===== src/rtl/display_pkg.sv =====
// Shared types and constants for the TIME/DATE display scheduler.
// Mode encoding, view constants and a width helper.
package display_pkg;

  typedef enum logic [1:0] {
    MODE_AUTO   = 2'd0,
    MODE_MANUAL = 2'd1,
    MODE_EDIT   = 2'd2
  } mode_t;

  localparam logic SEL_TIME = 1'b0;
  localparam logic SEL_DATE = 1'b1;

  function automatic int max3(input int a, input int b, input int c);
    int m;
    m = (a > b) ? a : b;
    return (m > c) ? m : c;
  endfunction

endpackage


===== src/rtl/dwell_timer.sv =====
// Saturating seconds counter with clear, increment enable and a
// terminal-count compare against a per-use limit.
module dwell_timer #(
  parameter int W = 4
) (
  input  logic         clk,
  input  logic         rst,
  input  logic         i_clr,
  input  logic         i_inc,
  input  logic [W-1:0] i_limit,
  output logic         o_done
);

  logic [W-1:0] r_cnt;

  // count ticks, clear on request, never wrap
  always_ff @(posedge clk) begin
    if (rst || i_clr) begin
      r_cnt <= '0;
    end else if (i_inc && (r_cnt != {W{1'b1}})) begin
      r_cnt <= r_cnt + 1'b1;
    end
  end

  assign o_done = (r_cnt == i_limit);

endmodule


===== src/rtl/display_scheduler.sv =====
// Selects the TIME or DATE view: timed auto-cycling, manual toggle
// with a hold timeout, and a freeze on the field being edited.
module display_scheduler
  import display_pkg::*;
#(
  parameter int   TIME_DWELL  = 10,
  parameter int   DATE_DWELL  = 3,
  parameter int   MANUAL_HOLD = 30,
  parameter logic RESET_SEL   = 1'b0
) (
  input  logic       clk,
  input  logic       rst,
  input  logic       tick_1hz,
  input  logic       sel_p,
  input  logic       auto_en,
  input  logic       edit_active,
  input  logic       edit_sel,
  output logic       display_sel,
  output logic [1:0] mode,
  output logic       switch_p
);

  localparam int W =
    $clog2(max3(TIME_DWELL, DATE_DWELL, MANUAL_HOLD) + 1);

  mode_t        r_mode;
  mode_t        w_mode_nx;
  logic         r_sel;
  logic         w_sel_nx;
  logic         r_switch;
  logic         w_clr;
  logic         w_inc;
  logic         w_done;
  logic [W-1:0] w_limit;

  dwell_timer #(.W(W)) u_timer (
    .clk     (clk),
    .rst     (rst),
    .i_clr   (w_clr),
    .i_inc   (w_inc),
    .i_limit (w_limit),
    .o_done  (w_done)
  );

  // terminal count depends on the current mode and visible view
  always_comb begin
    w_limit = W'(MANUAL_HOLD - 1);
    unique case (r_mode)
      MODE_AUTO:
        w_limit = (r_sel == SEL_DATE) ? W'(DATE_DWELL - 1)
                                      : W'(TIME_DWELL - 1);
      MODE_MANUAL: w_limit = W'(MANUAL_HOLD - 1);
      default:     w_limit = '0;
    endcase
  end

  // next mode, next view and timer control, in event priority order
  always_comb begin
    w_mode_nx = r_mode;
    w_sel_nx  = r_sel;
    w_clr     = 1'b0;
    w_inc     = 1'b0;
    if (edit_active) begin
      w_mode_nx = MODE_EDIT;
      w_sel_nx  = edit_sel;
      w_clr     = 1'b1;
    end else if (r_mode == MODE_EDIT) begin
      w_mode_nx = MODE_MANUAL;
      w_clr     = 1'b1;
    end else if (sel_p) begin
      w_mode_nx = MODE_MANUAL;
      w_sel_nx  = ~r_sel;
      w_clr     = 1'b1;
    end else if (r_mode == MODE_AUTO) begin
      if (auto_en && tick_1hz) begin
        if (w_done) begin
          w_sel_nx = ~r_sel;
          w_clr    = 1'b1;
        end else begin
          w_inc = 1'b1;
        end
      end
    end else begin
      if (!auto_en) begin
        w_clr = 1'b1;
      end else if (tick_1hz) begin
        if (w_done) begin
          w_mode_nx = MODE_AUTO;
          w_sel_nx  = SEL_TIME;
          w_clr     = 1'b1;
        end else begin
          w_inc = 1'b1;
        end
      end
    end
  end

  // state, view and change-pulse registers
  always_ff @(posedge clk) begin
    if (rst) begin
      r_mode   <= MODE_AUTO;
      r_sel    <= RESET_SEL;
      r_switch <= 1'b0;
    end else begin
      r_mode   <= w_mode_nx;
      r_sel    <= w_sel_nx;
      r_switch <= (w_sel_nx != r_sel);
    end
  end

  assign display_sel = r_sel;
  assign mode        = r_mode;
  assign switch_p    = r_switch;

endmodule


===== config.mk =====
export PLATFORM = asap7
export DESIGN_NAME = display_scheduler
export DESIGN_NICKNAME = d
export VERILOG_FILES = /design/src/rtl/display_pkg.sv /design/src/rtl/dwell_timer.sv /design/src/rtl/display_scheduler.sv
export SDC_FILE = /design/constraint.sdc
export NUM_CORES = 1
export LEC_CHECK = 0
export BUFFER_PORTS_ARGS = -buffer_cell BUFx2_ASAP7_75t_R
export CAP_MARGIN = 20
export CORE_MARGIN = 2.5
export CORE_UTILIZATION = 40
export CORNER = BC
export DETAILED_ROUTE_END_ITERATION = 10
export GPL_ROUTABILITY_DRIVEN = 1
export PLACE_DENSITY = 0.71
export SLEW_MARGIN = 20
export SYNTH_ARGS = -nofsm -noshare
export SYNTH_HDL_FRONTEND = slang
export SYNTH_HIERARCHICAL = 1
export SYNTH_MINIMUM_KEEP_SIZE = 0
export SYNTH_SLANG_ARGS = --single-unit
export TNS_END_PERCENT = 1

===== constraint.sdc =====
# times in ps, capacitances in fF
create_clock -name clk -period 580 [get_ports clk]
set_input_delay 116 -clock clk [delete_from_list [all_inputs] [get_ports clk]]
set_output_delay 116 -clock clk [all_outputs]
set_load 5 [all_outputs]

After elaboration in Yosys (flattened, before gate mapping)
Index checks and enable logic that the tools add are counted.
{ "word_totals": {"regBits": 9, "input_bits": 7, "out_inout_bits": 4, "elab_cells": 61} }
{ "classes": {"addsub": 1, "n_eq_ne": 7, "mux": 34, "bitwise": 1, "n_reduce_logical": 13} }
{ "ops": {"columns": ["operator", "count"], "rows": [
  ["2-to-1 mux 1 bit", 25],
  ["2-to-1 mux 2 bit", 7],
  ["nonzero test 4 bit", 3],
  ["one-hot mux 5 bit (2 select lines)", 1],
  ["nonzero test 3 bit", 3],
  ["AND reduction 4 bit", 2],
  ["adder 5 x 1 -> 5 bit (second input constant)", 1],
  ["equality test 5 bit", 1],
  ["inequality test 5 bit (second input constant)", 1],
  ["2-to-1 mux 4 bit", 1],
  ["inequality test 4 bit (second input constant)", 1],
  ["inequality test 3 bit (second input constant)", 1],
  ["equality test 2 x 1 -> 1 bit (second input constant)", 1],
  ["equality test 2 bit (second input constant)", 1],
  ["logical AND 1 bit", 2],
  ["zero test 2 bit", 1],
  ["OR reduction 2 bit", 1],
  ["logical OR 1 bit", 1],
  ["inequality test 1 bit", 1],
  ["NOT 1 bit", 1]
]} }

Longest topological paths before layout
Gate-level depths: netlist of run 1.
{ "depth": {"ltp_word": 11, "ltp_mapped": 10, "depth_no_buf": 9} }

By module
The synthesis of run 1 kept the hierarchy.
{ "modules_own_cells": {"columns": ["module", "n_inst", "cells_per_inst", "area_each_um2", "seq_area_each_um2"], "rows": [
  ["display_scheduler", 1, 43, 5.016, 1.166],
  ["dwell_timer", 1, 34, 4.534, 1.458]
]} }

Worst setup path after synthesis of run 1
OpenSTA, ideal clock, no wires.
{ "synth_timing": {"path_type": "flip-flop to flip-flop", "from": "register r_sel (netlist: display_sel)", "to": "register u_timer.r_cnt[1]", "t_arrival_ps": 248.3, "t_required_ps": 564.7, "path_slack_ps": 316.4, "stages_incl_launch_ff": 10, "n_path_buf": 0, "path_cell_list": "DFFHQNx1 INVx1 AND3x1 XOR2x2 AND5x1 AND3x1 OR4x1 OR2x2 OR4x2 OAI21x1"} }
{ "synth_between": {"elab_chain_cells": 11} }
{ "synth_rtl": {"columns": ["element", "line", "text"], "rows": [
  ["start: declaration", "display_scheduler.sv:28", "logic r_sel;"],
  ["start signal: assignment", "display_scheduler.sv:106", "r_sel <= w_sel_nx;"],
  ["2-to-1 mux 4 bit *", "display_scheduler.sv:50", "w_limit = (r_sel == SEL_DATE) ? W'(DATE_DWELL - 1)"],
  ["one-hot mux 5 bit (2 select lines) *", "display_scheduler.sv:48", "unique case (r_mode)"],
  ["named net w_limit[1]", "display_scheduler.sv:34", "logic [W-1:0] w_limit;"],
  ["equality test 5 bit *", "dwell_timer.sv:25", "assign o_done = (r_cnt == i_limit);"],
  ["named net w_done", "display_scheduler.sv:33", "logic w_done;"],
  ["2-to-1 mux 1 bit *", "display_scheduler.sv:76, display_scheduler.sv:87", null],
  ["2-to-1 mux 1 bit", "display_scheduler.sv:86", "end else if (tick_1hz) begin"],
  ["2-to-1 mux 1 bit", "display_scheduler.sv:84", "if (!auto_en) begin"],
  ["2-to-1 mux 1 bit *", "display_scheduler.sv:74", "end else if (r_mode == MODE_AUTO) begin"],
  ["2-to-1 mux 1 bit *", "display_scheduler.sv:70", "end else if (sel_p) begin"],
  ["2-to-1 mux 1 bit *", "display_scheduler.sv:67", "end else if (r_mode == MODE_EDIT) begin"],
  ["2-to-1 mux 1 bit *", "display_scheduler.sv:63", "if (edit_active) begin"],
  ["named net w_clr", "display_scheduler.sv:31", "logic w_clr;"],
  ["logical OR 1 bit *", "dwell_timer.sv:18", "if (rst || i_clr) begin"],
  ["end signal: assignment", "dwell_timer.sv:21", "r_cnt <= r_cnt + 1'b1;"],
  ["end: declaration", "dwell_timer.sv:14", "logic [W-1:0] r_cnt;"]
]} }
The timed path passes the listed nets; every way through them passes the cells marked *.
A chain may end at the register's enable or synchronous reset.

Worst setup path after layout of run 1
{ "layout_timing": {"from": "register r_mode[0] (netlist: mode[0])", "to": "register u_timer.r_cnt[1]"} }
{ "layout_between": {"elab_chain_cells": 11} }
{ "layout_rtl": {"columns": ["element", "line", "text"], "rows": [
  ["start: declaration", "display_scheduler.sv:26", "mode_t r_mode;"],
  ["start signal: assignment", "display_scheduler.sv:105", "r_mode <= w_mode_nx;"],
  ["equality test 2 x 1 -> 1 bit or zero test 2 bit (tied branches)", "display_scheduler.sv:48", null],
  ["one-hot mux 5 bit (2 select lines) *", "display_scheduler.sv:48", null],
  ["named net w_limit[0]", "display_scheduler.sv:34", null],
  ["equality test 5 bit *", "dwell_timer.sv:25", null],
  ["named net w_done", "display_scheduler.sv:33", null],
  ["2-to-1 mux 1 bit *", "display_scheduler.sv:76, display_scheduler.sv:87", null],
  ["2-to-1 mux 1 bit", "display_scheduler.sv:86", null],
  ["2-to-1 mux 1 bit", "display_scheduler.sv:84", null],
  ["2-to-1 mux 1 bit *", "display_scheduler.sv:74", null],
  ["2-to-1 mux 1 bit *", "display_scheduler.sv:70", null],
  ["2-to-1 mux 1 bit *", "display_scheduler.sv:67", null],
  ["2-to-1 mux 1 bit *", "display_scheduler.sv:63", null],
  ["named net w_clr", "display_scheduler.sv:31", null],
  ["logical OR 1 bit *", "dwell_timer.sv:18", null]
]} }
Marks and branches as above.

==> impl_metrics.ini, run 1 <==
[worst_setup_path]
worstPathCellList = INVx2 -> OA21x2 -> XOR2x2 -> AND5x1 -> AND3x1 -> OR4x1 -> OR2x2 -> OR4x2 -> OAI21x1
r2r_cells = 9
crit_fanout = 8
crit_path_end_kind = flip-flop
worst-setup-path-type = reg -> reg
cp_data_arrival_time_ps = 288
r2r_slack_ps = 313
start_kind = flip-flop
timing.rr.start = mode[0]
required_ps = 601
critPathSlowestCell = DFFHQNx1
crit_buf_inv = 1
regToRegEndpoint = u_timer/r_cnt[1]
crit_family = simple AND/OR/NAND/NOR gates
max_stage_delay_ps = 56

[place]
io_buffer_count = 10
dp_hpwl_um = 156
routabilityCongestion = 0.464
dp.cells = 119
place_ws_ps = 297

[yosys]
ys_seq_area_share_pct = 27.5
netlist_area_sq_um = 9.55
yosysUniqueCellTypes = 29
avgSynthCellArea_sq_um = 0.124
syn-num-nets = 84
yosys_warnings = 33
synth_seq_cells = 9
syn_inst = 77

[clocking]
cts-htree-levels = 1
cts_tree = done
cts_setup_buffers = 0
cts_buffers = 3
cts_hold_buf = 0
cts_buffer_depth = 2
root_buffer = BUFx2
cts.sinks = 9
post_cts_resized = 0
clk-insertion-delay-late_ps = 28
clkTransAtPathRegs_ps = 12

[global_routing]
track_usage_pct = 2.34
grt_max_degree = 10
grt_overflow = 0
grt_pass1_wl_um = 307
grt_pass1_vias = 722

[layout]
multiInputGateArea_sq_um = 5.98
ff_latch_area_sq_um = 2.62
area_growth_pct = 18.6
layout.nets = 97
final_cell_mix = 14 x BUFx2, 12 x INVx1, 9 x DFFHQNx1
layout_commonest_cell = BUFx2
instances_no_fill = 123
antennaDiodeCount = 0
num-fill-cells = 118
drive_gt1_share_pct = 48.3

[worst_hold_path]
hold_class = reg -> reg
min_to = switch_p
hold_path_depth = 1
worstHoldStart = display_sel

[sta]
rsz0062_at_grt = no
hold_viol_final = 0
relSlewSlack_pct = 81.5
timing.fmax_mhz = 3750
tightest_slew_ps = 59.2
setup_tns_ps = 0
min_period_ps = 267
worst_slack_ps = 313
fin_skew_ps = 1.79
fin_crit_sh_pct = 46.0
setup_viol = 0
slew_viol_final = 0

[routing]
wirelength_um = 184
ant_nets = 0
drc = 0
viasPerCell = 5.66
wire_per_inst_um = 1.50
num_vias = 696
drtIter0Drc = 45
first_pass_iters = 2

[floorplan]
die-area_sq_um = 97.7
die_h_um = 9.89
placement_rows = 17
dieWidth_um = 9.89
initial_utilization_pct = 43.3
io_pins = 11
coreArea_sq_um = 22.1

[pwr]
powerDensity_nw_per_um2 = 4950
p_leak_nw = 6.45
ir_worst_vdd_v = 0.00154

[run_status]
status = finished clean

[job]
maxCapViolCount = 0
## sequential cells by signal (all words and copies together), names as in the netlist
| register | count |
|---|---|
| u_timer/r_cnt | 5 |
| mode | 2 |
| display_sel | 1 |
| switch_p | 1 |
## cells in the mapped netlist
cell type	number	share of area [%]
INVx2	2	1.2
AND3x2	1	1.1
NAND2x1	2	1.8
AND3x1	2	1.8
OA21x2	5	5.3
AO31x2	1	2.4
AOI21x1	1	1.2
OA211x2	5	6.1
XOR2x2	5	8.4
AND4x2	2	2.4
AND5x1	2	2.4
AOI221x1	1	2.1
AO221x1	1	1.5
AND2x2	2	1.8
AO21x1	2	1.8
DFFHQNx1	9	27
NAND3x1	1	1.7
OR4x2	1	1.2
NOR2x1	3	2.7
OAI21x1	3	3.7
BUFx6f	1	1.5
BUFx3	1	0.92
OR3x1	2	1.8
OR2x2	3	2.7
AOI211x1	2	3.7
OR4x1	3	3.2
INVx3	1	0.76
OR3x4	1	1.4
INVx1	12	5.5
## per-layer routing
metal	up-vias	GRT usage, %	wire length, um
M7	-	0	0
M6	0	0	0
M5	0	1.98	14
M4	10	0.899	18
M3	36	3.83	71
M2	355	4.88	79
M1	295	-	-
## kinds of logic after synthesis
kind of cell | after synthesis | share of synthesized area, %
flops | 9 | 27.5
buf+inv | 17 | 9.92
compound gates | 21 | 27.9
xor+xnor | 5 | 8.40
simple gates | 25 | 26.3
## how the worst max path moves through the flow
| stage | start | to | cells after the start |
|---|---|---|---|
| floorplan | display_sel | u_timer/r_cnt[1] | 9 |
| global placement | edit_active | u_timer/r_cnt[2] | 7 |
| detailed placement | edit_active | u_timer/r_cnt[2] | 7 |
| CTS | mode[0] | u_timer/r_cnt[1] | 9 |
| global route | mode[0] | u_timer/r_cnt[1] | 9 |
| finish | mode[0] | u_timer/r_cnt[1] | 9 |
## metrics by stage
step / util (%) / instance area (sq um) / hold WS (ps) / total power [mW]
floorplan: - / 9.55 / 45.1 / 0.0368
global placement: 50.0 / 11.0 / 49.1 / 0.0398
detailed placement: 50.0 / 11.0 / 50.1 / 0.0400
CTS: 51.4 / 11.3 / 50.5 / 0.0564
global route: 51.4 / 11.3 / 53.4 / 0.0582
finish: 51.4 / 11.3 / 50.7 / 0.0561
## layout make-up
type | count | area share [%]
Multi-Input combinational cell | 51 | 52.8
Sequential cell | 9 | 23.2
Tap cell | 34 | 8.75
Timing Repair Buffer | 10 | 6.43
Inverter | 15 | 6.31
Clock buffer | 4 | 2.57
## where the power goes
group,switching [mW],internal [mW],total [mW]
registers,0.00137,0.0242,0.0256
logic,0.00683,0.00674,0.0136
clock network,0.00781,0.00911,0.0169
Note: power is estimated with default switching activity, not from simulation.
==> run 2, diff against run 1 <==
- clock period: 580 -> 260 ps (I/O delays scaled with it)
==> impl_metrics.ini, run 2 (synthesized netlist as in run 1, its figures left out) <==
[sta]
fin_crit_sh_pct = 93.6
min_period_ps = 243
setup_viol = 0
hold_viol_final = 0
fin_skew_ps = 1.63
rsz0062_at_grt = no
timing.fmax_mhz = 4110
tightest_slew_ps = 41.9
relSlewSlack_pct = 86.9
slew_viol_final = 0
setup_tns_ps = 0

[worst_setup_path]
regToRegEndpoint = u_timer/r_cnt[1]
start_kind = flip-flop
crit_fanout = 5
cp_data_arrival_time_ps = 265
worst-setup-path-type = reg -> reg
timing.rr.start = display_sel
required_ps = 282
r2r_cells = 9
r2r_slack_ps = 17
crit_path_end_kind = flip-flop

[worst_hold_path]
hold_path_depth = 2
worstHoldStart = rst
hold_class = in -> reg
min_to = mode[1]

[clocking]
root_buffer = BUFx2
clk-insertion-delay-late_ps = 29
cts_buffers = 3
cts-htree-levels = 1
cts_hold_buf = 0
cts_tree = done
cts.sinks = 9
clkTransAtPathRegs_ps = 13
post_cts_resized = 0
cts_buffer_depth = 2
cts_setup_buffers = 0

[global_routing]
use_m3_pct = 4.23
grt_overflow = 0
grt_max_degree = 7
track_usage_pct = 2.41
grt_pass1_vias = 733
use_m2_pct = 4.38
m4_usage_pct = 1.59
grt_pass1_wl_um = 303
grt-busiest-layer = M2

[floorplan]
io_pins = 11
dieWidth_um = 9.89
coreArea_sq_um = 22.1
placement_rows = 17
initial_utilization_pct = 43.3
die-area_sq_um = 97.7
die_h_um = 9.89

[place]
routabilityCongestion = 0.484
io_buffer_count = 10
place_area_sq_um = 11.5
dp_hpwl_um = 150

[routing]
num_vias = 696
ant_nets = 0
first_pass_iters = 4
wirelength_um = 180
viasPerCell = 5.44
drtIter0Drc = 18
wire_per_inst_um = 1.41
drc = 0

[layout]
design_area_sq_um = 11.8
antennaDiodeCount = 0
largest_reg_flops = 5
layout_commonest_cell = BUFx2
drive_gt1_share_pct = 52.1
final_cell_mix = 14 x BUFx2, 11 x INVx1, 9 x DFFHQNx1
regMostFlops = u_timer/r_cnt
area_growth_pct = 23.4
layout.nets = 102

[run_status]
status = finished clean

[pwr]
powerDensity_nw_per_um2 = 11000
p_leak_nw = 6.89
ir_worst_vdd_v = 0.00422

[job]
maxCapViolCount = 0
==> run 2: worst max path at each step <==
stage	from	endpoint	slack [ps]
2_1_floorplan	mode[0]	u_timer/r_cnt[1]	3
3_3_place_gp	display_sel	u_timer/r_cnt[1]	15
3_5_place_dp	display_sel	u_timer/r_cnt[1]	12
4_1_cts	display_sel	u_timer/r_cnt[1]	17
5_1_grt	display_sel	u_timer/r_cnt[1]	10
6_report	display_sel	u_timer/r_cnt[1]	17
==> run 2: metrics by stage <==
stage	hold WS, ps	power [mW]	util (%)	worst slack, ps	std cells
detailed placement	51.1	0.0917	52.1	12.0	124
global route	34.0	0.133	53.4	9.98	128
CTS	34.7	0.130	53.4	17.1	128
global placement	49.9	0.0915	52.1	14.8	124
floorplan	46.7	0.0822	-	3.29	77
finish	34.6	0.129	53.4	16.7	128
==> run 2: critical path, cell delays in order, from the launching register on <==
cell	delay, ps
DFFHQNx1	51
INVx2	12
AND3x1	20
XOR2x2	19
AND5x1	21
AND3x1	16
OR4x1	33
OR2x2	24
OR4x2	33
OAI21x1	6
==> run 2: layer usage <==
metal	up-vias	routed length, um
M1	305	-
M2	357	65
M3	24	81
M4	10	19
M5	0	14
M6	0	0
M7	-	0
==> run 2: final cells by class <==
type	count	area [sq um]
Inverter	15	0.729
Fill cell	125	10.3
Sequential cell	9	2.62
Multi-Input combinational cell	51	5.98
Clock buffer	4	0.292
Timing Repair Buffer	15	1.17
Tap cell	34	0.991
==> run 2: where the power goes <==
part / switching, mW / leakage [nW] / internal (mW)
sequential: 0.00194 / 1.46 / 0.0540
clock: 0.0190 / 0.174 / 0.0203
combinational: 0.0167 / 5.26 / 0.0172
total: 0.0377 / 6.89 / 0.0915
==> run 3, diff against run 2 <==
- CELL_PAD_IN_SITES_DETAIL_PLACEMENT: unset -> 1
- CELL_PAD_IN_SITES_GLOBAL_PLACEMENT: unset -> 1
- PLACE_DENSITY: 0.71 -> 0.84
- SKIP_CTS_REPAIR_TIMING: unset -> 1
==> impl_metrics.ini, run 3 (synthesized netlist as in run 1, its figures left out) <==
[global_routing]
grt_pass1_vias = 775
grt_pass1_wl_um = 348
track_usage_pct = 2.75
grt_overflow = 0
grt_max_degree = 7

[routing]
wire_per_inst_um = 1.63
num_vias = 724
drtIter0Drc = 38
wirelength_um = 209
wl_m2_um = 84
ant_nets = 0
wl_m4_um = 18
viasPerCell = 5.66
drc = 0
dr_wl_m3_um = 95
first_pass_iters = 3
maxUsedRoutingLayer = M5

[floorplan]
coreArea_sq_um = 22.1
die-area_sq_um = 97.7
io_pins = 11
placement_rows = 17
die_h_um = 9.89
dieWidth_um = 9.89
initial_utilization_pct = 43.3

[layout]
layout.nets = 102
largest_reg_flops = 5
antennaDiodeCount = 0
area_growth_pct = 23.4
drive_gt1_share_pct = 52.1
final_cell_mix = 14 x BUFx2, 11 x INVx1, 9 x DFFHQNx1
layout_commonest_cell = BUFx2
regMostFlops = u_timer/r_cnt

[worst_setup_path]
r2r_cells = 9
required_ps = 282
critPathCapture = u_timer/r_cnt[1]
start_kind = flip-flop
crit_start = display_sel
regToRegEndpoint = u_timer/r_cnt[1]
crit_path_end_kind = flip-flop
worst-setup-path-type = reg -> reg
cp_data_arrival_time_ps = 265
timing.rr.start = display_sel
crit_fanout = 5
r2r_slack_ps = 17

[sta]
tightest_slew_ps = 41.9
relSlewSlack_pct = 86.9
fin_crit_sh_pct = 93.6
fin_skew_ps = 1.50
setup_tns_ps = 0
setup_viol = 0
hold_viol_final = 0
min_period_ps = 243
rsz0062_at_grt = no
timing.fmax_mhz = 4110
slew_viol_final = 0

[clocking]
root_buffer = BUFx2
clkTransAtPathRegs_ps = 14
clk-insertion-delay-late_ps = 29
cts-htree-levels = 1
cts_buffers = 3
cts_buffer_depth = 2
cts_tree = done
cts.sinks = 9

[place]
dp_hpwl_um = 177
routabilityCongestion = 0.492
io_buffer_count = 10

[worst_hold_path]
hold_path_depth = 2
hold_class = in -> reg

[pwr]
p_leak_nw = 6.98
ir_worst_vdd_v = 0.00410
powerDensity_nw_per_um2 = 11000
report.power.total_mw = 0.130

[run_status]
status = finished clean

[job]
maxCapViolCount = 0
run 3: report_power, final:
part           switching [mW]  leakage (nW)  internal [mW]
logic                  0.0171          5.34         0.0168
registers             0.00190          1.46         0.0540
clock network          0.0195         0.174         0.0204
run 3: cell type report:
| class | instances | area (sq um) |
|---|---|---|
| clock buffers | 4 | 0.292 |
| fillers | 174 | 10.3 |
| inverters | 15 | 0.729 |
| multi-input cells | 51 | 5.98 |
| flip-flops and latches | 9 | 2.62 |
| well taps | 34 | 0.991 |
| repair buffers | 15 | 1.17 |
run 3: how the worst min path moves through the flow:
| stage | from | end |
|---|---|---|
| 5_1_grt | rst | mode[1] |
| 3_3_place_gp | display_sel | switch_p |
| 2_1_floorplan | rst | mode[1] |
| 6_report | rst | mode[1] |
| 3_5_place_dp | display_sel | switch_p |
| 4_1_cts | rst | mode[1] |
run 3: critical path: stages, from the launching register on:
cell and delay [ps]:
DFFHQNx1 50, INVx2 12, AND3x1 20, XOR2x2 19, AND5x1 21, AND3x1 17
OR4x1 33, OR2x2 23, OR4x2 33, OAI21x1 6
run 3: layer usage:
layer / vias to the layer above / GRT usage [%]
M1: 305 / -
M2: 391 / 5.44
M3: 20 / 4.94
M4: 8 / 1.55
M5: 0 / 1.61
M6: 0 / 0
M7: - / 0
run 3: metrics by stage:
stage               worst slack, ps  utilization, %  hold WS, ps  cells  cell area, sq um
floorplan                      3.29               -         46.7     77              9.56
global placement               17.5            52.1         48.6    124              11.5
detailed placement             12.8            52.1         51.1    124              11.5
CTS                            16.3            53.4         34.6    128              11.8
global route                   10.5            53.4         34.8    128              11.8
finish                         16.7            53.4         35.0    128              11.8
